==> config.mk <==
export PLATFORM = asap7
export DESIGN_NAME = scan_sequencer
export DESIGN_NICKNAME = d
export VERILOG_FILES = /design/src/rtl/scan_pkg.sv /design/src/rtl/scan_sequencer_dwell_timer.sv /design/src/rtl/scan_sequencer.sv
export SDC_FILE = /design/constraint.sdc
export NUM_CORES = 1
export LEC_CHECK = 0
export BUFFER_PORTS_ARGS = -buffer_cell BUFx2_ASAP7_75t_R
export CORE_MARGIN = 1.5
export CORE_UTILIZATION = 55
export CORNER = WC
export CTS_CLUSTER_SIZE = 10
export DETAILED_ROUTE_END_ITERATION = 7
export PLACE_DENSITY_LB_ADDON = 0.3
export SYNTH_ARGS = -nofsm -noshare
export SYNTH_HDL_FRONTEND = slang
export SYNTH_SLANG_ARGS = --single-unit
==> constraint.sdc <==
# times in ps, capacitances in fF
create_clock -name clk -period 404 [get_ports clk]
set_clock_uncertainty 5 [all_clocks]
set_input_delay 80.8 -clock clk [delete_from_list [all_inputs] [get_ports clk]]
set_output_delay 80.8 -clock clk [all_outputs]
set_load 10 [all_outputs]
==> src/rtl/scan_pkg.sv <==
// Shared definitions for the scan sequencer: state encoding, select width, decoder fan-out.
// Latency: n/a (types and constants only).
// Backpressure: n/a.
package scan_pkg;

    localparam int NUM_OUT = 16;
    localparam int SEL_W   = $clog2(NUM_OUT);

    typedef enum logic [1:0] {
        IDLE = 2'd0,
        SCAN = 2'd1,
        DONE = 2'd2
    } state_e;

    // Natural overflow gives the 15 -> 0 step for ranges that wrap.
    function automatic logic [0:SEL_W-1] next_index(input logic [0:SEL_W-1] cur);
        return cur + 1'b1;
    endfunction

endpackage

==> src/rtl/scan_sequencer_dwell_timer.sv <==
// Dwell counter: counts cycles while run is high and pulses tc on the last cycle of each dwell.
// Latency: tc is combinational from the count; the count restarts at 0 the cycle after tc.
// Backpressure: none; clear has priority over run.
module dwell_timer
    import scan_pkg::*;
#(
    parameter int DWELL = 4
) (
    input  logic clk,
    input  logic rst,
    input  logic clear,
    input  logic run,
    output logic tc
);

    localparam int              CNT_W    = (DWELL > 1) ? $clog2(DWELL) : 1;
    localparam logic [CNT_W-1:0] LAST_CNT = CNT_W'(DWELL - 1);

    logic [CNT_W-1:0] cnt_q;
    logic [CNT_W-1:0] cnt_d;

    always_comb begin
        tc    = run && (cnt_q == LAST_CNT);
        cnt_d = cnt_q;
        if (clear) begin
            cnt_d = '0;
        end else if (run) begin
            cnt_d = tc ? '0 : cnt_q + 1'b1;
        end
    end

    always_ff @(posedge clk) begin
        if (rst) begin
            cnt_q <= '0;
        end else begin
            cnt_q <= cnt_d;
        end
    end

endmodule

==> src/rtl/scan_sequencer.sv <==
// Scan sequencer: steps a 4-bit select from first to last, DWELL cycles per index, for an external 4-to-16 decoder.
// Latency: sel/sel_en valid the cycle after start is sampled; done/wrap are one-cycle registered pulses.
// Backpressure: none; start is ignored outside IDLE, stop aborts SCAN on the next edge.
module scan_sequencer
    import scan_pkg::*;
#(
    parameter int DWELL = 4
) (
    input  logic             clk,
    input  logic             rst,
    input  logic             start,
    input  logic             stop,
    input  logic             cont,
    input  logic [0:SEL_W-1] first,
    input  logic [0:SEL_W-1] last,
    output logic [0:SEL_W-1] sel,
    output logic             sel_en,
    output logic             busy,
    output logic             done,
    output logic             wrap
);

    state_e           state_q;
    state_e           state_d;
    logic [0:SEL_W-1] sel_q;
    logic [0:SEL_W-1] sel_d;
    logic             sel_en_q;
    logic             sel_en_d;
    logic             busy_q;
    logic             busy_d;
    logic             done_q;
    logic             done_d;
    logic             wrap_q;
    logic             wrap_d;
    logic [0:SEL_W-1] first_q;
    logic [0:SEL_W-1] first_d;
    logic [0:SEL_W-1] last_q;
    logic [0:SEL_W-1] last_d;
    logic             cont_q;
    logic             cont_d;

    logic             timer_clear;
    logic             timer_run;
    logic             dwell_tc;

    // The counter only runs in SCAN, so it is already zero on the first cycle of every scan.
    assign timer_run   = (state_q == SCAN);
    assign timer_clear = (state_q != SCAN);

    dwell_timer #(
        .DWELL (DWELL)
    ) u_dwell (
        .clk   (clk),
        .rst   (rst),
        .clear (timer_clear),
        .run   (timer_run),
        .tc    (dwell_tc)
    );

    always_comb begin
        state_d  = state_q;
        sel_d    = sel_q;
        sel_en_d = sel_en_q;
        busy_d   = busy_q;
        done_d   = 1'b0;
        wrap_d   = 1'b0;
        first_d  = first_q;
        last_d   = last_q;
        cont_d   = cont_q;

        case (state_q)
            IDLE: begin
                sel_en_d = 1'b0;
                busy_d   = 1'b0;
                if (start) begin
                    first_d  = first;
                    last_d   = last;
                    cont_d   = cont;
                    sel_d    = first;
                    sel_en_d = 1'b1;
                    busy_d   = 1'b1;
                    state_d  = SCAN;
                end
            end

            SCAN: begin
                // Abort outranks every end-of-dwell action, including done and wrap.
                if (stop) begin
                    state_d  = IDLE;
                    sel_en_d = 1'b0;
                    busy_d   = 1'b0;
                end else if (dwell_tc) begin
                    if (sel_q != last_q) begin
                        sel_d = next_index(sel_q);
                    end else if (cont_q) begin
                        sel_d  = first_q;
                        wrap_d = 1'b1;
                    end else begin
                        state_d  = DONE;
                        sel_en_d = 1'b0;
                        busy_d   = 1'b0;
                        done_d   = 1'b1;
                    end
                end
            end

            DONE: begin
                state_d  = IDLE;
                sel_en_d = 1'b0;
                busy_d   = 1'b0;
            end

            default: begin
                state_d  = IDLE;
                sel_en_d = 1'b0;
                busy_d   = 1'b0;
            end
        endcase
    end

    always_ff @(posedge clk) begin
        if (rst) begin
            state_q  <= IDLE;
            sel_q    <= '0;
            sel_en_q <= 1'b0;
            busy_q   <= 1'b0;
            done_q   <= 1'b0;
            wrap_q   <= 1'b0;
            first_q  <= '0;
            last_q   <= '0;
            cont_q   <= 1'b0;
        end else begin
            state_q  <= state_d;
            sel_q    <= sel_d;
            sel_en_q <= sel_en_d;
            busy_q   <= busy_d;
            done_q   <= done_d;
            wrap_q   <= wrap_d;
            first_q  <= first_d;
            last_q   <= last_d;
            cont_q   <= cont_d;
        end
    end

    assign sel    = sel_q;
    assign sel_en = sel_en_q;
    assign busy   = busy_q;
    assign done   = done_q;
    assign wrap   = wrap_q;

endmodule

==> Yosys cells after proc, flatten, opt, wreduce, memory -nomap -nowiden <==
Cells that the tools add are included.
{ "classes": {"n_eq_ne": 11, "add_sub_neg": 2, "n_bitwise": 2, "muxes": 21, "reduce_logical": 9} }
{ "op_table": {"columns": ["cell", "n"], "rows": [
  ["two-way mux 4 bit", 5],
  ["two-way mux 2 bit", 6],
  ["inequality test 3 bit, second input constant", 4],
  ["case mux 4 bit (2 select lines)", 1],
  ["two-way mux 1 bit", 7],
  ["inequality test 2 bit, second input constant", 3],
  ["AND reduction 5 bit", 1],
  ["OR reduction 5 bit", 1],
  ["adder 4 x 1 -> 4 bit, second input constant", 1],
  ["inequality test 4 bit", 1],
  ["case mux 2 bit (2 select lines)", 1],
  ["AND reduction 4 bit", 1],
  ["AND reduction 3 bit", 1],
  ["adder 2 x 1 -> 2 bit, second input constant", 1],
  ["equality test 2 x 1 -> 1 bit, second input constant", 1],
  ["equality test 2 bit, second input constant", 1],
  ["zero test 2 bit", 1],
  ["inequality test 2 x 1 -> 1 bit, second input constant", 1],
  ["NOT 1 bit", 2],
  ["case mux 1 bit (2 select lines)", 1],
  ["AND reduction 2 bit", 1],
  ["nonzero test 2 bit", 1],
  ["OR reduction 2 bit", 1],
  ["logical AND 1 bit", 1]
]} }
{ "totals": {"out_inout_bits": 8, "reg_bits": 20} }

==> Logic depth before layout (Yosys ltp) <==
Gate-level depths: netlist of the first run.
{ "depth": {"word_depth": 5, "mapped_depth": 7} }

==> Cells and area by module <==
Synthesis of the first run repeated with hierarchy kept, for this count alone.
{ "unflattened": {"cells_unflattened": 135, "area_unflattened_um2": 17.117} }
{ "modules_own_cells": {"columns": ["module", "cells_per_inst", "instances", "seq_area_each_um2", "area_each_um2"], "rows": [
  ["scan_sequencer", 122, 1, 5.249, 15.688],
  ["dwell_timer", 13, 1, 0.583, 1.429]
]} }

==> Worst setup path after synthesis of the first run <==
OpenSTA, ideal clock, no wires.
{ "synth_timing": {"kind": "register -> register", "start": "register sel_q (netlist bit sel[0])", "end": "register sel_q (netlist bit sel[0])", "path_buffers": 1, "t_required_ps": 390.8, "arrival_ps": 403.6, "stages_incl_launch_ff": 7, "setup_ps": 8.2, "path_slack_ps": -12.8, "cell_sequence": "DFFHQNx1 INVx1 XNOR2x2 OR2x4 AO21x1 AO32x1 BUFx3"} }
{ "synth_via": {"elab_chain_cells": 5, "word_cells_on_any_way": 8} }
{ "synth_lines": {"columns": ["item", "line", "source"], "rows": [
  ["from (decl)", "scan_sequencer.sv:25", "logic [0:SEL_W-1] sel_q;"],
  ["from (signal assigned)", "scan_sequencer.sv:134", "sel_q <= sel_d;"],
  ["adder 4 x 1 -> 4 bit or inequality test 4 bit (tied branches)", "scan_pkg.sv:17, scan_sequencer.sv:93", null],
  ["two-way mux 4 bit", "scan_sequencer.sv:93", "if (sel_q != last_q) begin"],
  ["two-way mux 4 bit", "scan_sequencer.sv:92", "end else if (dwell_tc) begin"],
  ["two-way mux 4 bit", "scan_sequencer.sv:88", "if (stop) begin"],
  ["case mux 4 bit (2 select lines)", "scan_sequencer.sv:71", "case (state_q)"]
]} }
Several ways; a longest one is shown, not always the timed one. The select of a mux whose other input is x is not followed.
A chain may end at the register's enable or synchronous reset.

==> Final worst setup path of the first run <==
{ "layout_timing": {"start": "register sel_q (netlist bit sel[1])", "end": "register sel_q (netlist bit sel[3])"} }
{ "layout_via": {"elab_chain_cells": 5, "word_cells_on_any_way": 7} }
{ "layout_lines": {"columns": ["item", "line"], "rows": [
  ["inequality test 4 bit (*)", "scan_sequencer.sv:93"],
  ["two-way mux 4 bit", "scan_sequencer.sv:93"],
  ["two-way mux 4 bit", "scan_sequencer.sv:92"],
  ["two-way mux 4 bit", "scan_sequencer.sv:88"],
  ["case mux 4 bit (2 select lines)", "scan_sequencer.sv:71"]
]} }
Every way passes the cells marked *; elsewhere a longest branch is shown, timed or not. The select of a mux whose other input is x is not followed.

==> results of run 1 <==
==> cells by family (layout without fill, tap and decap cells) <==
kind of cell              Yosys count  count (layout)  share of synthesized area [%]
buffers and inverters              29              39                          12.46
DFF                                20              20                          38.65
and+or+nand+nor                    32              32                          19.90
AOI/OAI and AO/OA                  30              30                          21.16
xor gates and xnor gates            7               7                          7.826
==> layout by cell type, fill, tap and decap left out <==
master,Yosys,layout
BUFx2,13,27
NAND2x1,15,15
AOI21x1,2,2
AND3x1,5,5
XNOR2x2,1,1
OR4x1,1,1
AO21x1,9,9
OR5x1,1,1
XNOR2x1,4,4
OA21x2,3,3
OR2x2,1,1
NOR2x1,1,1
XOR2x2,2,2
NOR3x1,1,1
DFFHQNx1,20,20
AND4x2,1,1
OR2x4,2,2
OA211x2,13,13
INVx1,12,11
OR3x1,2,2
INVx2,0,1
AND2x2,2,2
AO32x1,3,3
==> stage by stage <==
step	std cells	util (%)	worst slack, ps	total power [mW]
after floorplan	118	-	18.34	0.08342
after global placement	161	65.68	29.94	0.08525
after detailed placement	161	65.68	17.13	0.08557
after CTS	164	66.55	14.37	0.1031
after global routing	164	66.55	4.118	0.1059
final	164	66.55	13.23	0.1025
==> worst max-delay path, stage by stage, from the launching register on <==
cell	delay [ps]
DFFHQNx1	104
XNOR2x1	43
AND4x2	89
AOI21x1	39
OA211x2	62
AO32x1	47
==> registers in the layout, summed over array words and instances, names as in the netlist <==
name           cells
first_q            4
done               1
sel                4
wrap               1
cont_q             1
u_dwell.cnt_q      2
last_q             4
state_q            2
busy               1
==> worst max-delay path by stage <==
stage	from	end	slack (ps)
5_1_grt	sel[3]$_SDFFE_PP0P_	sel[3]	4
4_1_cts	sel[3]$_SDFFE_PP0P_	sel[3]	14
3_3_place_gp	last_q[2]$_SDFFE_PP0P_	sel[1]$_SDFFE_PP0P_	30
3_5_place_dp	sel[1]$_SDFFE_PP0P_	sel[1]$_SDFFE_PP0P_	17
2_1_floorplan	sel[2]$_SDFFE_PP0P_	sel[1]$_SDFFE_PP0P_	18
6_report	sel[1]$_SDFFE_PP0P_	sel[3]$_SDFFE_PP0P_	13
==> routing by layer <==
metal | GRT usage, % | vias to the layer above | routed length (um)
M1 | - | 402 | -
M2 | 11.42 | 508 | 103
M3 | 7.872 | 53 | 106
M4 | 2.300 | 16 | 26
M5 | 2.645 | 0 | 14
M6 | 0 | 0 | 0
M7 | 0 | - | 0
==> report_power, final <==
group          switching, mW  total [mW]  internal, mW  leakage (nW)
clock                 0.0128      0.0189       0.00602          2.83
combinational         0.0163      0.0308        0.0144           126
sequential           0.00299      0.0528        0.0498          54.7
total                 0.0321       0.103        0.0702           184
==> cell type report <==
type | instances | area share (%)
tap | 36 | 6.261
sequential | 20 | 34.78
multi-input combinational | 69 | 44.00
clock buffer | 3 | 1.304
timing repair buffer | 24 | 10.43
inverter | 12 | 3.217
==> results.yml, run 1 <==
run_status:
  outcome: "complete, no violations"
cells_and_area:
  fin_area_um2: 16.77
  ff_latch_area_um2: 5.832
  syn_to_final_growth_pct: 11.11
  drive_above_1_share_pct: 41.41
  num-fill-cells: 130
  n_antenna_cell: 0
  fin_nets: 143
  multiInputGateArea_um2: 7.377
logic_synthesis:
  yosysSeqAreaShare_pct: 38.65
  synth_commonest_cells: "20 x DFFHQNx1, 15 x NAND2x1, 13 x BUFx2, 13 x OA211x2, 12 x INVx1"
  ys.warnings.count: 1
  syn-num-nets: 131
  ys_ff_latch: 20
  yosysMostFrequentCell: "DFFHQNx1"
  synthCells: 118
  synth_area_um2: 15.09
  postSynthAreaPerCell_um2: 0.1279
  yosys-top-cells-area: "DFFHQNx1 39%, OA211x2 10%, NAND2x1 8.7%"
  synth_largest_area_cell: "DFFHQNx1"
  ys.flop_type: "DFFHQNx1"
  synth_top_area_share_pct: 38.65
  yosysUniqueCellTypes: 24
  async_flop_share_pct: 0
clock_tree:
  clk_latency_ps: 68
  cts_resized: 0
  numClockSinks: 20
  clkTransAtPathRegs_ps: 49
  root_buffer: "BUFx2"
  postCtsSetupBuffers: 0
  cts-hold-fix-buffers: 0
  cts_tree: "done"
  cts_made_buffers: 3
  cts_max_level: 1
  cts_max_path_buffers: 2
drt:
  wl_per_cell_um: 1.524
  drt_iter0_drc: 34
  drc: 0
  firstDrtPassIters: 2
  vias_per_cell: 5.970
  num_vias: 979
  wl_um: 250
  postRouteAntennaNets: 0
critical_path:
  arrival_ps: 453
  cp.required_ps: 467
  end_kind: "register"
  ff2ff_setup_slack_ps: 13
  worst_r2r_path_depth: 5
  reg2reg_to: "sel[3]$_SDFFE_PP0P_"
  worst-setup-path-type: "register to register"
  r2r_start: "sel[1]$_SDFFE_PP0P_"
  crit_path_start_kind: "register"
  cp_max_fo: 13
sta:
  rsz0062_at_grt: "false"
  finalCritPeriodShare_pct: 96.72
  worst_slew_pin_slew_ps: 145.0
  hold_violations: 0
  fmax_ghz: 2.559
  timing.slew.headroom_pct: 54.69
  hold_ws_ps: 20.78
  finalSetupTns_ps: 0
  slew_violations: 0
  layout_min_cycle_time_ps: 390.8
  finalSetupViolCount: 0
min_path:
  hp-start: "rst"
  hold_path_end: "state_q[0]$_SDFFE_PP0P_"
  worstHoldPathCells: 2
  holdCritPathClass: "primary input to register"
placement:
  postPlaceCellArea_um2: 16.55
  gp_congestion: 0.4819
  port_buffers: 20
  dp_hpwl_um: 200.1
floorplan:
  initial_core_util_pct: 59.90
  coreArea_um2: 25.19
  io_pins: 21
  die_h_um: 8.238
  die-area_um2: 67.86
  die_w_um: 8.238
  fp-row-count: 18
power_and_ir_drop:
  power.leakage_nw: 183.5
  powerDensity_nw_per_um2: 6115
  peakVddDrop_mv: 3.156
global_routing:
  track_usage_pct: 4.880
  grt_max_degree: 21
  gr-total-overflow: 0
  grt_pass1_wl_um: 416
  grt_pass1_vias: 918
job:
  max_cap_viol_count: 0
Power figures use the tool's default switching activity.
==> run 2: changes to the inputs <==
==> constraint.sdc (replaced) <==
# times in ps, capacitances in fF
create_clock -name clk -period 420 [get_ports clk]
set_clock_uncertainty 5 [all_clocks]
set_input_delay 84 -clock clk [delete_from_list [all_inputs] [get_ports clk]]
set_output_delay 84 -clock clk [all_outputs]
set_load 10 [all_outputs]
==> run 2 against run 1 <==
  * Flip-flop and latch count did not move
  * Register-to-register slack improved by 16 ps
  * Via count rose by 0.41%
  * Final cell count fell by 0.61%
  * Hold slack got worse by 2.3 ps
  * First-iteration DRC count rose by 41%
  * Wire length rose by 1.2%
  * Sequential share of layout area rose by 0.18 points
  * Design area fell by 0.52%
  * Critical path type is now register to output port
  * Critical endpoint is now sel[3]
  * Largest cell class unchanged
==> results.yml, run 2 (same netlist as run 1, synthesis figures left out) <==
placement:
  dp.cells: 159
  dp_hpwl_um: 195.2
  gp_congestion: 0.4719
  port_buffers: 20
power_and_ir_drop:
  powerDensity_nw_per_um2: 6036
  power.leakage_nw: 181.5
  peakVddDrop_mv: 2.963
  fin_total_pwr_mw: 0.1007
sta:
  finalSetupTns_ps: 0
  finalSetupViolCount: 0
  hold_ws_ps: 18.47
  hold_violations: 0
  finalCritPeriodShare_pct: 93.87
  slew_violations: 0
  timing.slew.headroom_pct: 52.75
  rsz0062_at_grt: "false"
  layout_min_cycle_time_ps: 394.3
  worst_slew_pin_slew_ps: 151.2
  fmax_ghz: 2.536
global_routing:
  track_usage_pct: 4.699
  grt_pass1_wl_um: 416
  gr-total-overflow: 0
  grt_pass1_vias: 947
  grt_max_degree: 21
cells_and_area:
  utilization_pct: 66.20
  multiInputGateArea_um2: 7.377
  drive_above_1_share_pct: 40.16
  n_antenna_cell: 0
  syn_to_final_growth_pct: 10.53
  finalNonFillerCells: 163
  layout_commonest_cell: "BUFx2"
  num-fill-cells: 123
  layout_common_cells: "25 x BUFx2, 20 x DFFHQNx1, 15 x NAND2x1, 13 x OA211x2, 12 x INVx1"
  ff_latch_area_um2: 5.832
  fin_nets: 141
run_status:
  outcome: "complete, no violations"
critical_path:
  crit_chain: "BUFx2 > INVx1 > BUFx2"
  crit_top_cell: "BUFx2"
  end_kind: "output port"
  cpPeakStageDelay_ps: 100
  cp_slowest_cell: "DFFHQNx1"
  arrival_ps: 305
  cp.required_ps: 331
  cp_max_fo: 4
  worst-path-buf-inv: 3
  crit_path_start_kind: "register"
  worst-setup-path-type: "register to output port"
  path_delay_family: "buffers and inverters"
floorplan:
  coreArea_um2: 25.19
  die_h_um: 8.238
  initial_core_util_pct: 59.90
  io_pins: 21
  die-area_um2: 67.86
  fp-row-count: 18
  die_w_um: 8.238
drt:
  m4_length_um: 21
  wl_m2_um: 95
  drt_iter0_drc: 48
  wl_m3_um: 119
  num_vias: 983
  highest_layer: "M5"
  wl_um: 253
  firstDrtPassIters: 3
  vias_per_cell: 6.031
  drc: 0
  wl_per_cell_um: 1.552
  postRouteAntennaNets: 0
clock_tree:
  cts_tree: "done"
  root_buffer: "BUFx2"
  clk_latency_ps: 71
  cts_made_buffers: 3
  clkTransAtPathRegs_ps: 57
  cts_max_path_buffers: 2
  numClockSinks: 20
  cts_resized: 0
  cts-hold-fix-buffers: 0
  postCtsSetupBuffers: 0
  cts_max_level: 1
min_path:
  holdCritPathClass: "primary input to register"
job:
  max_cap_viol_count: 0
-- run 2: cell count changes in the layout (fill, tap and decap cells not counted), sizes merged --
| cell | change |
|---|---|
| BUF | -2 |
| INV | +1 |
-- run 2: final timing paths --
| path | slack (ps) | startpoint | to | depth (start not counted) |
|---|---|---|---|---|
| max | 26 | sel[3]$_SDFFE_PP0P_ | sel[3] | 3 |
| min | 18 | rst | state_q[0]$_SDFFE_PP0P_ | 2 |
| max reg2reg | 29 | sel[1]$_SDFFE_PP0P_ | sel[3]$_SDFFE_PP0P_ | 5 |
| min reg2reg | 99 | busy$_SDFFE_PP0P_ | busy$_SDFFE_PP0P_ | 2 |
-- run 2: metrics by stage --
stage          worst slack [ps]  cell area, um2
4_1_cts                   26.16           16.68
2_1_floorplan             3.181           15.09
3_3_place_gp              46.07           16.39
5_1_grt                   11.46           16.68
3_5_place_dp              34.30           16.39
6_report                  25.73           16.68
-- run 2: cell type report --
class,instances,area share (%)
multi-input cells,69,44.23
clock inverters,1,0.4371
inverters,12,3.147
flip-flops and latches,20,34.97
well taps,36,6.294
clock buffers,3,1.311
repair buffers,22,9.615
-- run 2: routing by layer --
layer / vias to the layer above / global-route usage (%)
M4: 17 / 1.634
M1: 399 / -
M6: 0 / 0
M7: - / 0
M2: 511 / 10.14
M3: 56 / 8.787
M5: 0 / 2.460
-- run 2: power by group --
group / internal, mW / switching, mW / leakage, nW / total (mW)
logic: 0.0136 / 0.0155 / 123 / 0.0292
clock network: 0.00660 / 0.0139 / 3.89 / 0.0205
registers: 0.0479 / 0.00309 / 54.7 / 0.0510
total: 0.0680 / 0.0325 / 181 / 0.101
